**src/rtl/fp_writeback_scheduler.sv**
```systemverilog
// rtl/fp_writeback_scheduler.sv - writeback slot scheduler for the integer and FP issue pipes
//
// Grants issue to the integer and FP pipelines so that their results never
// collide on the shared writeback port. A shift-register reservation table
// tracks every in-flight op; slot 0 is the op writing back this cycle.
// Rollback of a thread squashes its younger in-flight entries.
//
// Optional feature macro: FP_SCHED_PERF_EN (integer collision stall counter).
//
// Ports:
//   clk_i                    clock
//   reset_i                  synchronous active-high reset
//   int_req_i / int_thread_idx_i   integer issue request and its thread
//   fp_req_i  / fp_thread_idx_i    FP issue request and its thread
//   int_grant_o / fp_grant_o       combinational issue grants
//   wb_rollback_en_i / wb_rollback_thread_idx_i   rollback of one thread
//   wb_slot_valid_o / wb_slot_is_fp_o / wb_slot_thread_idx_o   registered writeback slot
//   fp_pending_o             per-thread FP-in-flight flags (slot 0 excluded)
//   sched_int_stall_count_o  integer collision stall count (0 without FP_SCHED_PERF_EN)
module fp_writeback_scheduler #(
    parameter  int NUM_THREADS = 4,
    parameter  int FP_LATENCY  = 5,
    parameter  int INT_LATENCY = 1,
    localparam int TW          = (NUM_THREADS > 1) ? $clog2(NUM_THREADS) : 1
) (
    input  logic                   clk_i,
    input  logic                   reset_i,
    input  logic                   int_req_i,
    input  logic [TW-1:0]          int_thread_idx_i,
    input  logic                   fp_req_i,
    input  logic [TW-1:0]          fp_thread_idx_i,
    output logic                   int_grant_o,
    output logic                   fp_grant_o,
    input  logic                   wb_rollback_en_i,
    input  logic [TW-1:0]          wb_rollback_thread_idx_i,
    output logic                   wb_slot_valid_o,
    output logic                   wb_slot_is_fp_o,
    output logic [TW-1:0]          wb_slot_thread_idx_o,
    output logic [NUM_THREADS-1:0] fp_pending_o,
    output logic [31:0]            sched_int_stall_count_o
);

    typedef struct packed {
        logic          valid;
        logic          is_fp;
        logic [TW-1:0] thread;
    } entry_t;

    entry_t slot_q  [FP_LATENCY];
    entry_t slot_sq [FP_LATENCY];   // table after rollback squash
    entry_t slot_d  [FP_LATENCY];

    logic kill_int;
    logic kill_fp;
    logic int_collision;
    logic own_slot0;

    // Cycles since grant; a larger age means an older op.
    function automatic int entry_age(input entry_t e, input int idx);
        return e.is_fp ? (FP_LATENCY - idx) : (INT_LATENCY - idx);
    endfunction

    assign kill_int = wb_rollback_en_i && (wb_rollback_thread_idx_i == int_thread_idx_i);
    assign kill_fp  = wb_rollback_en_i && (wb_rollback_thread_idx_i == fp_thread_idx_i);

    // When slot 0 belongs to the rolled-back thread, only ops younger than it
    // are squashed; otherwise the rollback is older than everything in flight.
    assign own_slot0 = slot_q[0].valid && (slot_q[0].thread == wb_rollback_thread_idx_i);

    always_comb begin
        slot_sq[0] = slot_q[0];
        for (int i = 1; i < FP_LATENCY; i++) begin
            slot_sq[i] = slot_q[i];
            if (wb_rollback_en_i && slot_q[i].valid &&
                (slot_q[i].thread == wb_rollback_thread_idx_i)) begin
                if (!own_slot0 || (entry_age(slot_q[i], i) < entry_age(slot_q[0], 0))) begin
                    slot_sq[i] = '0;
                end
            end
        end
    end

    // The integer op lands in slot INT_LATENCY-1, which is fed from slot
    // INT_LATENCY of the squashed table; a squashed entry frees it at once.
    assign int_collision = slot_sq[INT_LATENCY].valid;
    assign fp_grant_o    = fp_req_i && !reset_i && !kill_fp;
    assign int_grant_o   = int_req_i && !reset_i && !kill_int && !int_collision;

    always_comb begin
        for (int i = 0; i < FP_LATENCY - 1; i++) begin
            slot_d[i] = slot_sq[i + 1];
        end
        slot_d[FP_LATENCY-1] = '0;
        if (fp_grant_o) begin
            slot_d[FP_LATENCY-1] = '{valid: 1'b1, is_fp: 1'b1, thread: fp_thread_idx_i};
        end
        if (int_grant_o) begin
            slot_d[INT_LATENCY-1] = '{valid: 1'b1, is_fp: 1'b0, thread: int_thread_idx_i};
        end
    end

    always_comb begin
        fp_pending_o = '0;
        for (int t = 0; t < NUM_THREADS; t++) begin
            for (int i = 1; i < FP_LATENCY; i++) begin
                if (slot_sq[i].valid && slot_sq[i].is_fp && (slot_sq[i].thread == TW'(t))) begin
                    fp_pending_o[t] = 1'b1;
                end
            end
        end
    end

    always_ff @(posedge clk_i) begin
        if (reset_i) begin
            for (int i = 0; i < FP_LATENCY; i++) begin
                slot_q[i] <= '0;
            end
        end else begin
            for (int i = 0; i < FP_LATENCY; i++) begin
                slot_q[i] <= slot_d[i];
            end
        end
    end

    assign wb_slot_valid_o      = slot_q[0].valid;
    assign wb_slot_is_fp_o      = slot_q[0].is_fp;
    assign wb_slot_thread_idx_o = slot_q[0].thread;

`ifdef FP_SCHED_PERF_EN
    logic [31:0] stall_count_q;

    always_ff @(posedge clk_i) begin
        if (reset_i) begin
            stall_count_q <= '0;
        end else if (int_req_i && !kill_int && int_collision) begin
            stall_count_q <= stall_count_q + 32'd1;
        end
    end

    assign sched_int_stall_count_o = stall_count_q;
`else
    assign sched_int_stall_count_o = '0;
`endif

endmodule

```
**config.mk**
```make
export PLATFORM = ihp-sg13g2
export DESIGN_NAME = fp_writeback_scheduler
export DESIGN_NICKNAME = d
export VERILOG_FILES = /design/src/rtl/fp_writeback_scheduler.sv
export SDC_FILE = /design/constraint.sdc
export NUM_CORES = 1
export LEC_CHECK = 0
export CELL_PAD_IN_SITES_DETAIL_PLACEMENT = 2
export CELL_PAD_IN_SITES_GLOBAL_PLACEMENT = 2
export CORE_MARGIN = 20
export CORE_UTILIZATION = 39
export DETAILED_ROUTE_END_ITERATION = 6
export DONT_BUFFER_PORTS = 1
export HOLD_SLACK_MARGIN = 0.12
export PLACE_DENSITY_LB_ADDON = 0.1
export REMOVE_ABC_BUFFERS = 1
export SETUP_SLACK_MARGIN = 0.4
export SKIP_LAST_GASP = 1
export SYNTH_ARGS = -nofsm -noshare
export SYNTH_HDL_FRONTEND = slang
export SYNTH_SLANG_ARGS = --single-unit
export TNS_END_PERCENT = 30
```
**constraint.sdc**
```tcl
create_clock -name clk_i -period 2 [get_ports clk_i]
set_clock_uncertainty 0.05 [all_clocks]
set_input_delay 0.1 -clock clk_i [delete_from_list [all_inputs] [get_ports clk_i]]
set_output_delay 0.1 -clock clk_i [all_outputs]
set_load 0.005 [all_outputs]
```
==> results of run 1 <==
## cell usage after synthesis
library cell | number | area [sq um]
tielo | 1 | 7.26
and3_1 | 1 | 12.7
buf_4 | 1 | 14.5
dfrbpq_1 | 16 | 784
and2_1 | 6 | 54.4
nor2_1 | 3 | 21.8
tiehi | 1 | 7.26
buf_2 | 2 | 18.1
xor2_1 | 2 | 29.0
a21o_1 | 3 | 38.1
and4_1 | 4 | 58.1
nand4_1 | 1 | 10.9
nand2_1 | 1 | 7.26
nor3_1 | 10 | 90.7
buf_1 | 34 | 247
or3_1 | 1 | 12.7
nor4_1 | 2 | 21.8
inv_1 | 14 | 76.2
a21oi_1 | 19 | 172
xnor2_1 | 12 | 174
a221oi_1 | 2 | 29.0
buf_8 | 2 | 47.2
nand2b_1 | 3 | 27.2
nand3b_1 | 2 | 25.4
nand3_1 | 14 | 127
or4_1 | 4 | 58.1
## cells by family after synthesis
kind of cell    Yosys count  synth area share, %
compound gates           24                 11.0
xor+xnor                 14                 9.36
buf+inv                  53                 18.5
flops                    16                 36.1
other cells               2                0.668
simple gates             52                 24.3
## metrics by stage
stage	utilization [%]	power, uW	cells	cell area (sq um)	worst slack (ps)
CTS	45.4	685	186	2430	417
floorplan	-	493	168	2180	591
finish	46.2	688	191	2470	514
global route	46.2	719	191	2470	444
global placement	41.3	500	172	2210	723
detailed placement	41.3	503	172	2210	630
## path summary, 6_finish.rpt
path	from	to	slack [ps]
min reg2reg	slot_q[4][2]	slot_q[3][2]	280
max reg2reg	slot_q[1][1]	slot_q[0][3]	510
min	int_req_i	slot_q[0][1]	140
max	slot_q[1][1]	slot_q[0][3]	510
## power breakdown
| group | switching, uW | total [uW] | internal, uW |
|---|---|---|---|
| registers | 6.97 | 451 | 444 |
| clock network | 75.0 | 167 | 91.5 |
| logic | 39.7 | 70.2 | 30.5 |
## area by class of cell
| class | count | area share, % |
|---|---|---|
| sequential | 16 | 31.7 |
| timing repair buffer | 18 | 8.88 |
| clock buffer | 5 | 2.94 |
| inverter | 14 | 3.08 |
| multi-input combinational | 90 | 39.3 |
| tie | 48 | 14.1 |
## per-layer routing
metal / wire (microns) / vias up / global-route usage (%)
Metal5: 1 / - / 0
Metal4: 53 / 2 / 0
Metal3: 2480 / 15 / 9.14
Metal2: 2870 / 486 / 14.5
Metal1: - / 538 / -
## what timing repair did
| item | in CTS | in global routing |
|---|---|---|
| hold endpoints to repair | 16 | 0 |
| hold buffers | 9 | 0 |
| setup buffers | 0 | 3 |
| endpoints found under the setup margin | 0 | 5 |
## worst reg2reg max path, delay by kind of cell (launching register included)
family	cells	stage delay, ps
xor+xnor	1	120
simple gates	1	270
buf+inv	1	390
flops	1	250
compound gates	2	300
==> reports/metrics.csv, run 1 <==
metric,value,unit
outcome,finished clean,
Setup crit start kind,flip-flop,
Slew Limit Headroom,92.4,%
CTS tree,done,
Worst R2R Path Depth,5,
"flops & latches, synth",16,
Gate Count Post-Synth,161,
Syn. warnings,1,
n_diodes,0,
Critical Path Max Stage Delay,390,ps
VDD IR max,1220,uV
"Critical Path, Cell by Cell",xnor2_1 -> and4_1 -> a21o_1 -> a21oi_1 -> dlygate4sd3_1,
CP max stage cell,dlygate4sd3_1,
setup tns final,0,ps
tap cell count,0,
Min-Delay Path Depth,3,
max-fanout violation count,0,
# H-tree levels,2,
share of cells above drive strength 1,3.14,%
final hold violations,0,
initial antenna violation count,0,
Sink Count,16,
largest registers,slot_q: 16 flops,
syn_area_per_cell,13.5,sq um
Port-buffer cells,0,
die area,13100,sq um
fmax,0.673,GHz
CP bufs+invs,1,
post-synthesis cell type count,26,
initial core utilization,40.6,%
die height,115,microns
WL final,5.41,mm
Worst Hold Class,in -> reg,
"Seq/Total Area, Yosys",36.1,%
Vias per Instance,5.45,
initial drt markers,109,
vias in the first global route,1047,
Die Span X,115,microns
critical path arrival,1500,ps
first-pass GRT wire length,7.82,mm
Clock Tree Root,buf_4,
Worst EP required,2020,ps
DRC errors left,0,
max-slew violations,0,
DP HPWL,4.11,mm
synthesis-to-finish area growth,13.8,%
"commonest cells after routing, fill and taps aside","tielo, a21oi_1, dfrbpq_1, tiehi",
sequential cell area,784,sq um
Post-Syn Area,2170,sq um
Min Hold Slack,138,ps
Final min period,1490,ps
gr ovfl total,0,
# IOs,53,
number of flip-flops in the largest register,16,
Crit Path Category,reg -> reg,
multi-input combinational cell area,971,sq um
Final GP Congestion,0.527,
later-pin clock latency in the skew report,180,ps
Slew @ Worst Pin,191,ps
gr usage total,5.74,%
largest net degree at the start of global routing,17,
WP depth,5,
core area,5340,sq um
Filler cells,379,
leak pwr,0.178,uW
# nets final,204,
period utilization,74.3,%
Clock transition at path regs,40,ps
Top reg by flops,slot_q,
kind of cell adding the most delay to the critical path,buffers and inverters,
pwr dens,278,nW/um^2
Max-Cap Viols,0,
DR vias,1041,
# rows,19,
Clock Tree Buf Depth,2,
PostCTS Resize Cnt,0,
RSZ-0062 raised after global routing,false,
Antenna Nets Post-Route,0,
Wirelength per Cell,28.3,microns
CTS Buf Count,5,
drt pass-1 iters,4,
crit-path max FO,7,
CP Capture Type,flip-flop,
Finish-stage setup viols,0,
"most common cell after layout, fill and taps aside",tielo,
(Power assumes the default switching activity.)
==> run 2, diff against run 1 <==
--- a/config.mk
+++ b/config.mk
@@ -8,7 +8,7 @@
 export CELL_PAD_IN_SITES_DETAIL_PLACEMENT = 2
 export CELL_PAD_IN_SITES_GLOBAL_PLACEMENT = 2
 export CORE_MARGIN = 20
-export CORE_UTILIZATION = 39
+export CORE_UTILIZATION = 36
 export DETAILED_ROUTE_END_ITERATION = 6
 export DONT_BUFFER_PORTS = 1
 export HOLD_SLACK_MARGIN = 0.12
==> constraint.sdc (replaced) <==
create_clock -name clk_i -period 1.4 [get_ports clk_i]
set_clock_uncertainty 0.05 [all_clocks]
set_input_delay 0.07 -clock clk_i [delete_from_list [all_inputs] [get_ports clk_i]]
set_output_delay 0.07 -clock clk_i [all_outputs]
set_load 0.005 [all_outputs]
==> reports/metrics.csv, run 2 (synthesis results as in run 1) <==
metric,value,unit,change
synthesis-to-finish area growth,21.9,%,was 13.8%
Filler cells,381,,was 379
leak pwr,0.186,uW,was 0.178 uW
initial core utilization,39.1,%,was 40.6%
# H-tree levels,2,,unchanged
critical path arrival,1110,ps,was 1500 ps
multi-input combinational cell area,1030,sq um,was 971 sq um
Final GP Congestion,0.583,,was 0.527
DR vias,1084,,was 1041
# nets final,210,,was 204
core area,5550,sq um,was 5340 sq um
# IOs,53,,unchanged
tap cell count,0,,unchanged
Clock Tree Buf Depth,2,,unchanged
vias in the first global route,1114,,was 1047
share of cells above drive strength 1,16.2,%,was 3.14%
Critical Path Max Stage Delay,200,ps,was 390 ps
Vias per Instance,5.50,,was 5.45
period utilization,87.7,%,
# rows,19,,unchanged
largest net degree at the start of global routing,17,,unchanged
Antenna Nets Post-Route,0,,unchanged
Wirelength per Cell,29.9,microns,was 28.3 microns
most used routing layer,Metal2,,unchanged
placed inst area,2220,sq um,was 2210 sq um
die height,118,microns,was 115 microns
max-slew violations,0,,unchanged
"most common cell after layout, fill and taps aside",tielo,,unchanged
largest registers,slot_q: 16 flops,,unchanged
WL final,5.89,mm,was 5.41 mm
final hold violations,0,,unchanged
Worst Hold Class,in -> reg,,unchanged
first-pass GRT wire length,8.42,mm,was 7.82 mm
gr usage total,5.74,%,about the same
Worst EP required,1280,ps,was 2020 ps
pwr dens,378,nW/um^2,was 278 nW/um^2
number of flip-flops in the largest register,16,,unchanged
"Power, Total",1000,uW,was 688 uW
DRC errors left,0,,unchanged
Port-buffer cells,0,,unchanged
Final Util,47.7,%,was 46.2%
Top reg by flops,slot_q,,unchanged
initial drt markers,58,,was 109
n_diodes,0,,unchanged
die area,13800,sq um,was 13100 sq um
CP Capture Type,primary output,,was flip-flop
Sink Count,16,,unchanged
Metal3 Use GR,8.97,%,was 9.14%
later-pin clock latency in the skew report,180,ps,about the same
drt pass-1 iters,4,,unchanged
Clock transition at path regs,40,ps,about the same
Die Span X,118,microns,was 115 microns
Min-Delay Path Depth,3,,unchanged
Slew Limit Headroom,92.6,%,was 92.4%
gr ovfl total,0,,unchanged
VDD IR max,3270,uV,was 1220 uV
Final min period,1230,ps,
CTS Buf Count,5,,unchanged
Finish-stage setup viols,0,,unchanged
Max-Cap Viols,0,,unchanged
outcome,finished clean,,unchanged
Metal4 usage,0,%,unchanged
Min Hold Slack,150,ps,was 138 ps
CTS tree,done,,unchanged
Clock Tree Root,buf_4,,unchanged
initial antenna violation count,0,,unchanged
final cell area excluding filler cells,2650,sq um,was 2470 sq um
crit-path max FO,3,,was 7
"Critical Path, Cell by Cell",xnor2_1 -> nand4_1 -> buf_2 -> buf_1 -> a21o_2 -> and2_1,,was xnor2_1 -> and4_1 -> a21o_1 -> a21oi_1 -> dlygate4sd3_1
Metal2 usage,14.7,%,was 14.5%
fmax,0.814,GHz,
Worst R2R Path Depth,7,,was 5
Slew @ Worst Pin,187,ps,was 191 ps
Setup crit start kind,flip-flop,,unchanged
DP HPWL,4.26,mm,was 4.11 mm
Crit Path Category,reg -> out,,was reg -> reg
sequential cell area,793,sq um,was 784 sq um
"commonest cells after routing, fill and taps aside","tielo, tiehi, inv_1, nand3_1, xnor2_1",,"was tielo, a21oi_1, dfrbpq_1, tiehi"
RSZ-0062 raised after global routing,true,,was false
CP max stage cell,dfrbpq_2,,was dlygate4sd3_1
max-fanout violation count,0,,unchanged
-- run 2: cell count changes in the layout (fill, tap and decap cells not counted), sizes merged --
cell,delta
buf,+5
dlygate4sd3,+1
-- run 2: cell type report --
type	count	area share, %
repair buffers	24	12.4
flip-flops and latches	16	30.0
inverters	14	2.88
clock buffers	5	2.74
tie cells	48	13.2
multi-input cells	90	38.9
-- run 2: worst paths after layout --
| kind | start | to | slack [ps] |
|---|---|---|---|
| setup / recovery | slot_q[0][1] | int_grant_o | 170 |
| hold / removal | wb_rollback_en_i | slot_q[0][1] | 150 |
| setup reg to reg | slot_q[0][1] | slot_q[0][0] | 200 |
| hold reg to reg | slot_q[4][2] | slot_q[3][2] | 290 |
-- run 2: where the power goes --
part           total, uW  internal [uW]  switching [uW]
clock network        240            131             109
logic                115           51.5            63.4
registers            647            636            10.6
-- run 2: repair_timing --
action / 4_1_cts / 5_1_grt
pin swaps: 8 / 6
resized for setup: 25 / 2
gates cloned: 0 / 0
endpoints found under the setup margin: 18 / 21
setup buffers: 6 / 1
hold buffers: 10 / 0
endpoints found under the hold margin: 16 / 0
-- run 2: worst max-delay path, delay by kind of cell (launching register included) --
kind                   cells  cell delay (ps)
AO/OA/AOI/OAI              1              130
XOR/XNOR                   1               90
AND/OR/NAND/NOR            2              290
flip-flops                 1              200
buffers and inverters      2              210
-- run 2: stage by stage --
stage          std cells  worst slack [ps]  TNS (ps)
2_1_floorplan        168             -9.16     -18.3
3_3_place_gp         173               198         0
3_5_place_dp         173               127         0
4_1_cts              194               169         0
5_1_grt              197               104         0
6_report             197               172         0
-- run 2: per-layer routing --
metal	routed length (microns)	vias to the layer above
Metal5	0	-
Metal4	50	0
Metal3	2630	17
Metal2	3200	516
Metal1	-	551
==> run 3, diff against run 2 <==
--- a/config.mk
+++ b/config.mk
@@ -13,6 +13,7 @@
 export DONT_BUFFER_PORTS = 1
 export HOLD_SLACK_MARGIN = 0.12
 export PLACE_DENSITY_LB_ADDON = 0.1
+export RECOVER_POWER = 50
 export REMOVE_ABC_BUFFERS = 1
 export SETUP_SLACK_MARGIN = 0.4
 export SKIP_LAST_GASP = 1
==> reports/metrics.csv, run 3 (synthesis results as in run 1) <==
metric,value,unit,change
final hold violations,0,,unchanged
DRC errors left,0,,unchanged
initial drt markers,58,,unchanged
final worst setup slack,151,ps,was 172 ps
"Power, Total",1000,uW,about the same
largest registers,slot_q: 16 flops,,unchanged
synthesis-to-finish area growth,21.6,%,was 21.9%
critical path arrival,1130,ps,was 1110 ps
leak pwr,0.186,uW,about the same
Port-buffer cells,0,,unchanged
drt pass-1 iters,4,,unchanged
max-slew violations,0,,unchanged
core area,5550,sq um,unchanged
largest net degree at the start of global routing,17,,unchanged
pwr dens,378,nW/um^2,about the same
CP Capture Type,primary output,,unchanged
max-fanout violation count,0,,unchanged
Finish-stage setup viols,0,,unchanged
Filler cells,383,,was 381
initial core utilization,39.1,%,unchanged
WL final,5.88,mm,was 5.89 mm
pre-CTS WS,127,ps,unchanged
number of flip-flops in the largest register,16,,unchanged
# IOs,53,,unchanged
Clock Tree Root,buf_4,,unchanged
crit-path max FO,3,,unchanged
die area,13800,sq um,unchanged
tap cell count,0,,unchanged
Min Hold Slack,152,ps,was 150 ps
Clock Tree Buf Depth,2,,unchanged
# nets final,210,,unchanged
die height,118,microns,unchanged
# H-tree levels,2,,unchanged
vias in the first global route,1114,,unchanged
Worst EP required,1280,ps,about the same
# rows,19,,unchanged
Setup crit start kind,flip-flop,,unchanged
CTS Buf Count,5,,unchanged
Crit Path Category,reg -> out,,unchanged
Vias per Instance,5.51,,was 5.50
DP HPWL,4.26,mm,unchanged
CTS tree,done,,unchanged
VDD IR max,3570,uV,was 3270 uV
Clock transition at path regs,40,ps,about the same
"commonest cells after routing, fill and taps aside","tielo, tiehi, inv_1, nand3_1, dfrbpq_1",,"was tielo, tiehi, inv_1, nand3_1, xnor2_1"
later-pin clock latency in the skew report,180,ps,about the same
Slew Limit Headroom,92.6,%,about the same
first-pass GRT wire length,8.42,mm,unchanged
Final min period,1250,ps,was 1230 ps
gr usage total,5.74,%,unchanged
gr ovfl total,0,,unchanged
initial antenna violation count,0,,unchanged
Max-Cap Viols,0,,unchanged
Final Util,47.6,%,was 47.7%
RSZ-0062 raised after global routing,true,,unchanged
DR vias,1085,,was 1084
placed inst area,2220,sq um,unchanged
fmax,0.801,GHz,was 0.814 GHz
Final GP Congestion,0.583,,unchanged
share of cells above drive strength 1,14.7,%,was 16.2%
"most common cell after layout, fill and taps aside",tielo,,unchanged
Antenna Nets Post-Route,0,,unchanged
period utilization,89.2,%,was 87.7%
Slew @ Worst Pin,187,ps,about the same
Sink Count,16,,unchanged
Top reg by flops,slot_q,,unchanged
Wirelength per Cell,29.8,microns,was 29.9 microns
Die Span X,118,microns,unchanged
n_diodes,0,,unchanged
outcome,finished clean,,unchanged
final cell area excluding filler cells,2640,sq um,was 2650 sq um
Worst Hold Class,in -> reg,,unchanged
==> run 3: repair_timing <==
item / CTS / global route
hold buffers: 10 / 0
pin swaps: 8 / 6
endpoints found under the setup margin: 18 / 21
hold endpoints to repair: 16 / 0
setup buffers: 6 / 1
cloned: 0 / 0
gates resized for setup: 25 / 2
==> run 3: final cells by class <==
cell class / count / area (sq um) / share of cell area (%)
multi-input combinational: 90 / 1030 / 38.9
sequential: 16 / 789 / 29.9
tie: 48 / 348 / 13.2
timing repair buffer: 24 / 327 / 12.4
inverter: 14 / 76.2 / 2.88
clock buffer: 5 / 72.6 / 2.75
==> run 3: final timing paths <==
check / depth (start not counted) / slack [ps] / end / from
setup / recovery: 6 / 150 / int_grant_o / slot_q[0][1]
hold / removal: 3 / 150 / slot_q[0][1] / wb_rollback_en_i
setup reg to reg: 7 / 180 / slot_q[0][1] / slot_q[0][1]
hold reg to reg: 2 / 290 / slot_q[1][2] / slot_q[2][2]
==> run 3: power breakdown <==
| group | switching [uW] | total (uW) | internal, uW |
|---|---|---|---|
| Sequential | 10.6 | 646 | 635 |
| Clock | 108 | 239 | 131 |
| Combinational | 63.3 | 115 | 51.2 |
==> run 3: metal layers <==
layer,track usage [%],wire (microns),vias up
Metal5,0,0,-
Metal1,-,-,551
Metal3,8.97,2610,18
Metal2,14.7,3180,516
Metal4,0,79,0
==> run 3: stage by stage <==
stage	std cells	setup TNS (ps)
detailed placement	173	0
finish	197	0
global route	197	0
global placement	173	0
CTS	194	0
floorplan	168	-18.3
==> run 3: worst max-delay path, stage by stage (launching register included) <==
cell	delay (ps)
dfrbpq_1	200
xnor2_1	100
nand4_1	200
buf_1	150
buf_1	80
a21o_2	130
and2_1	90
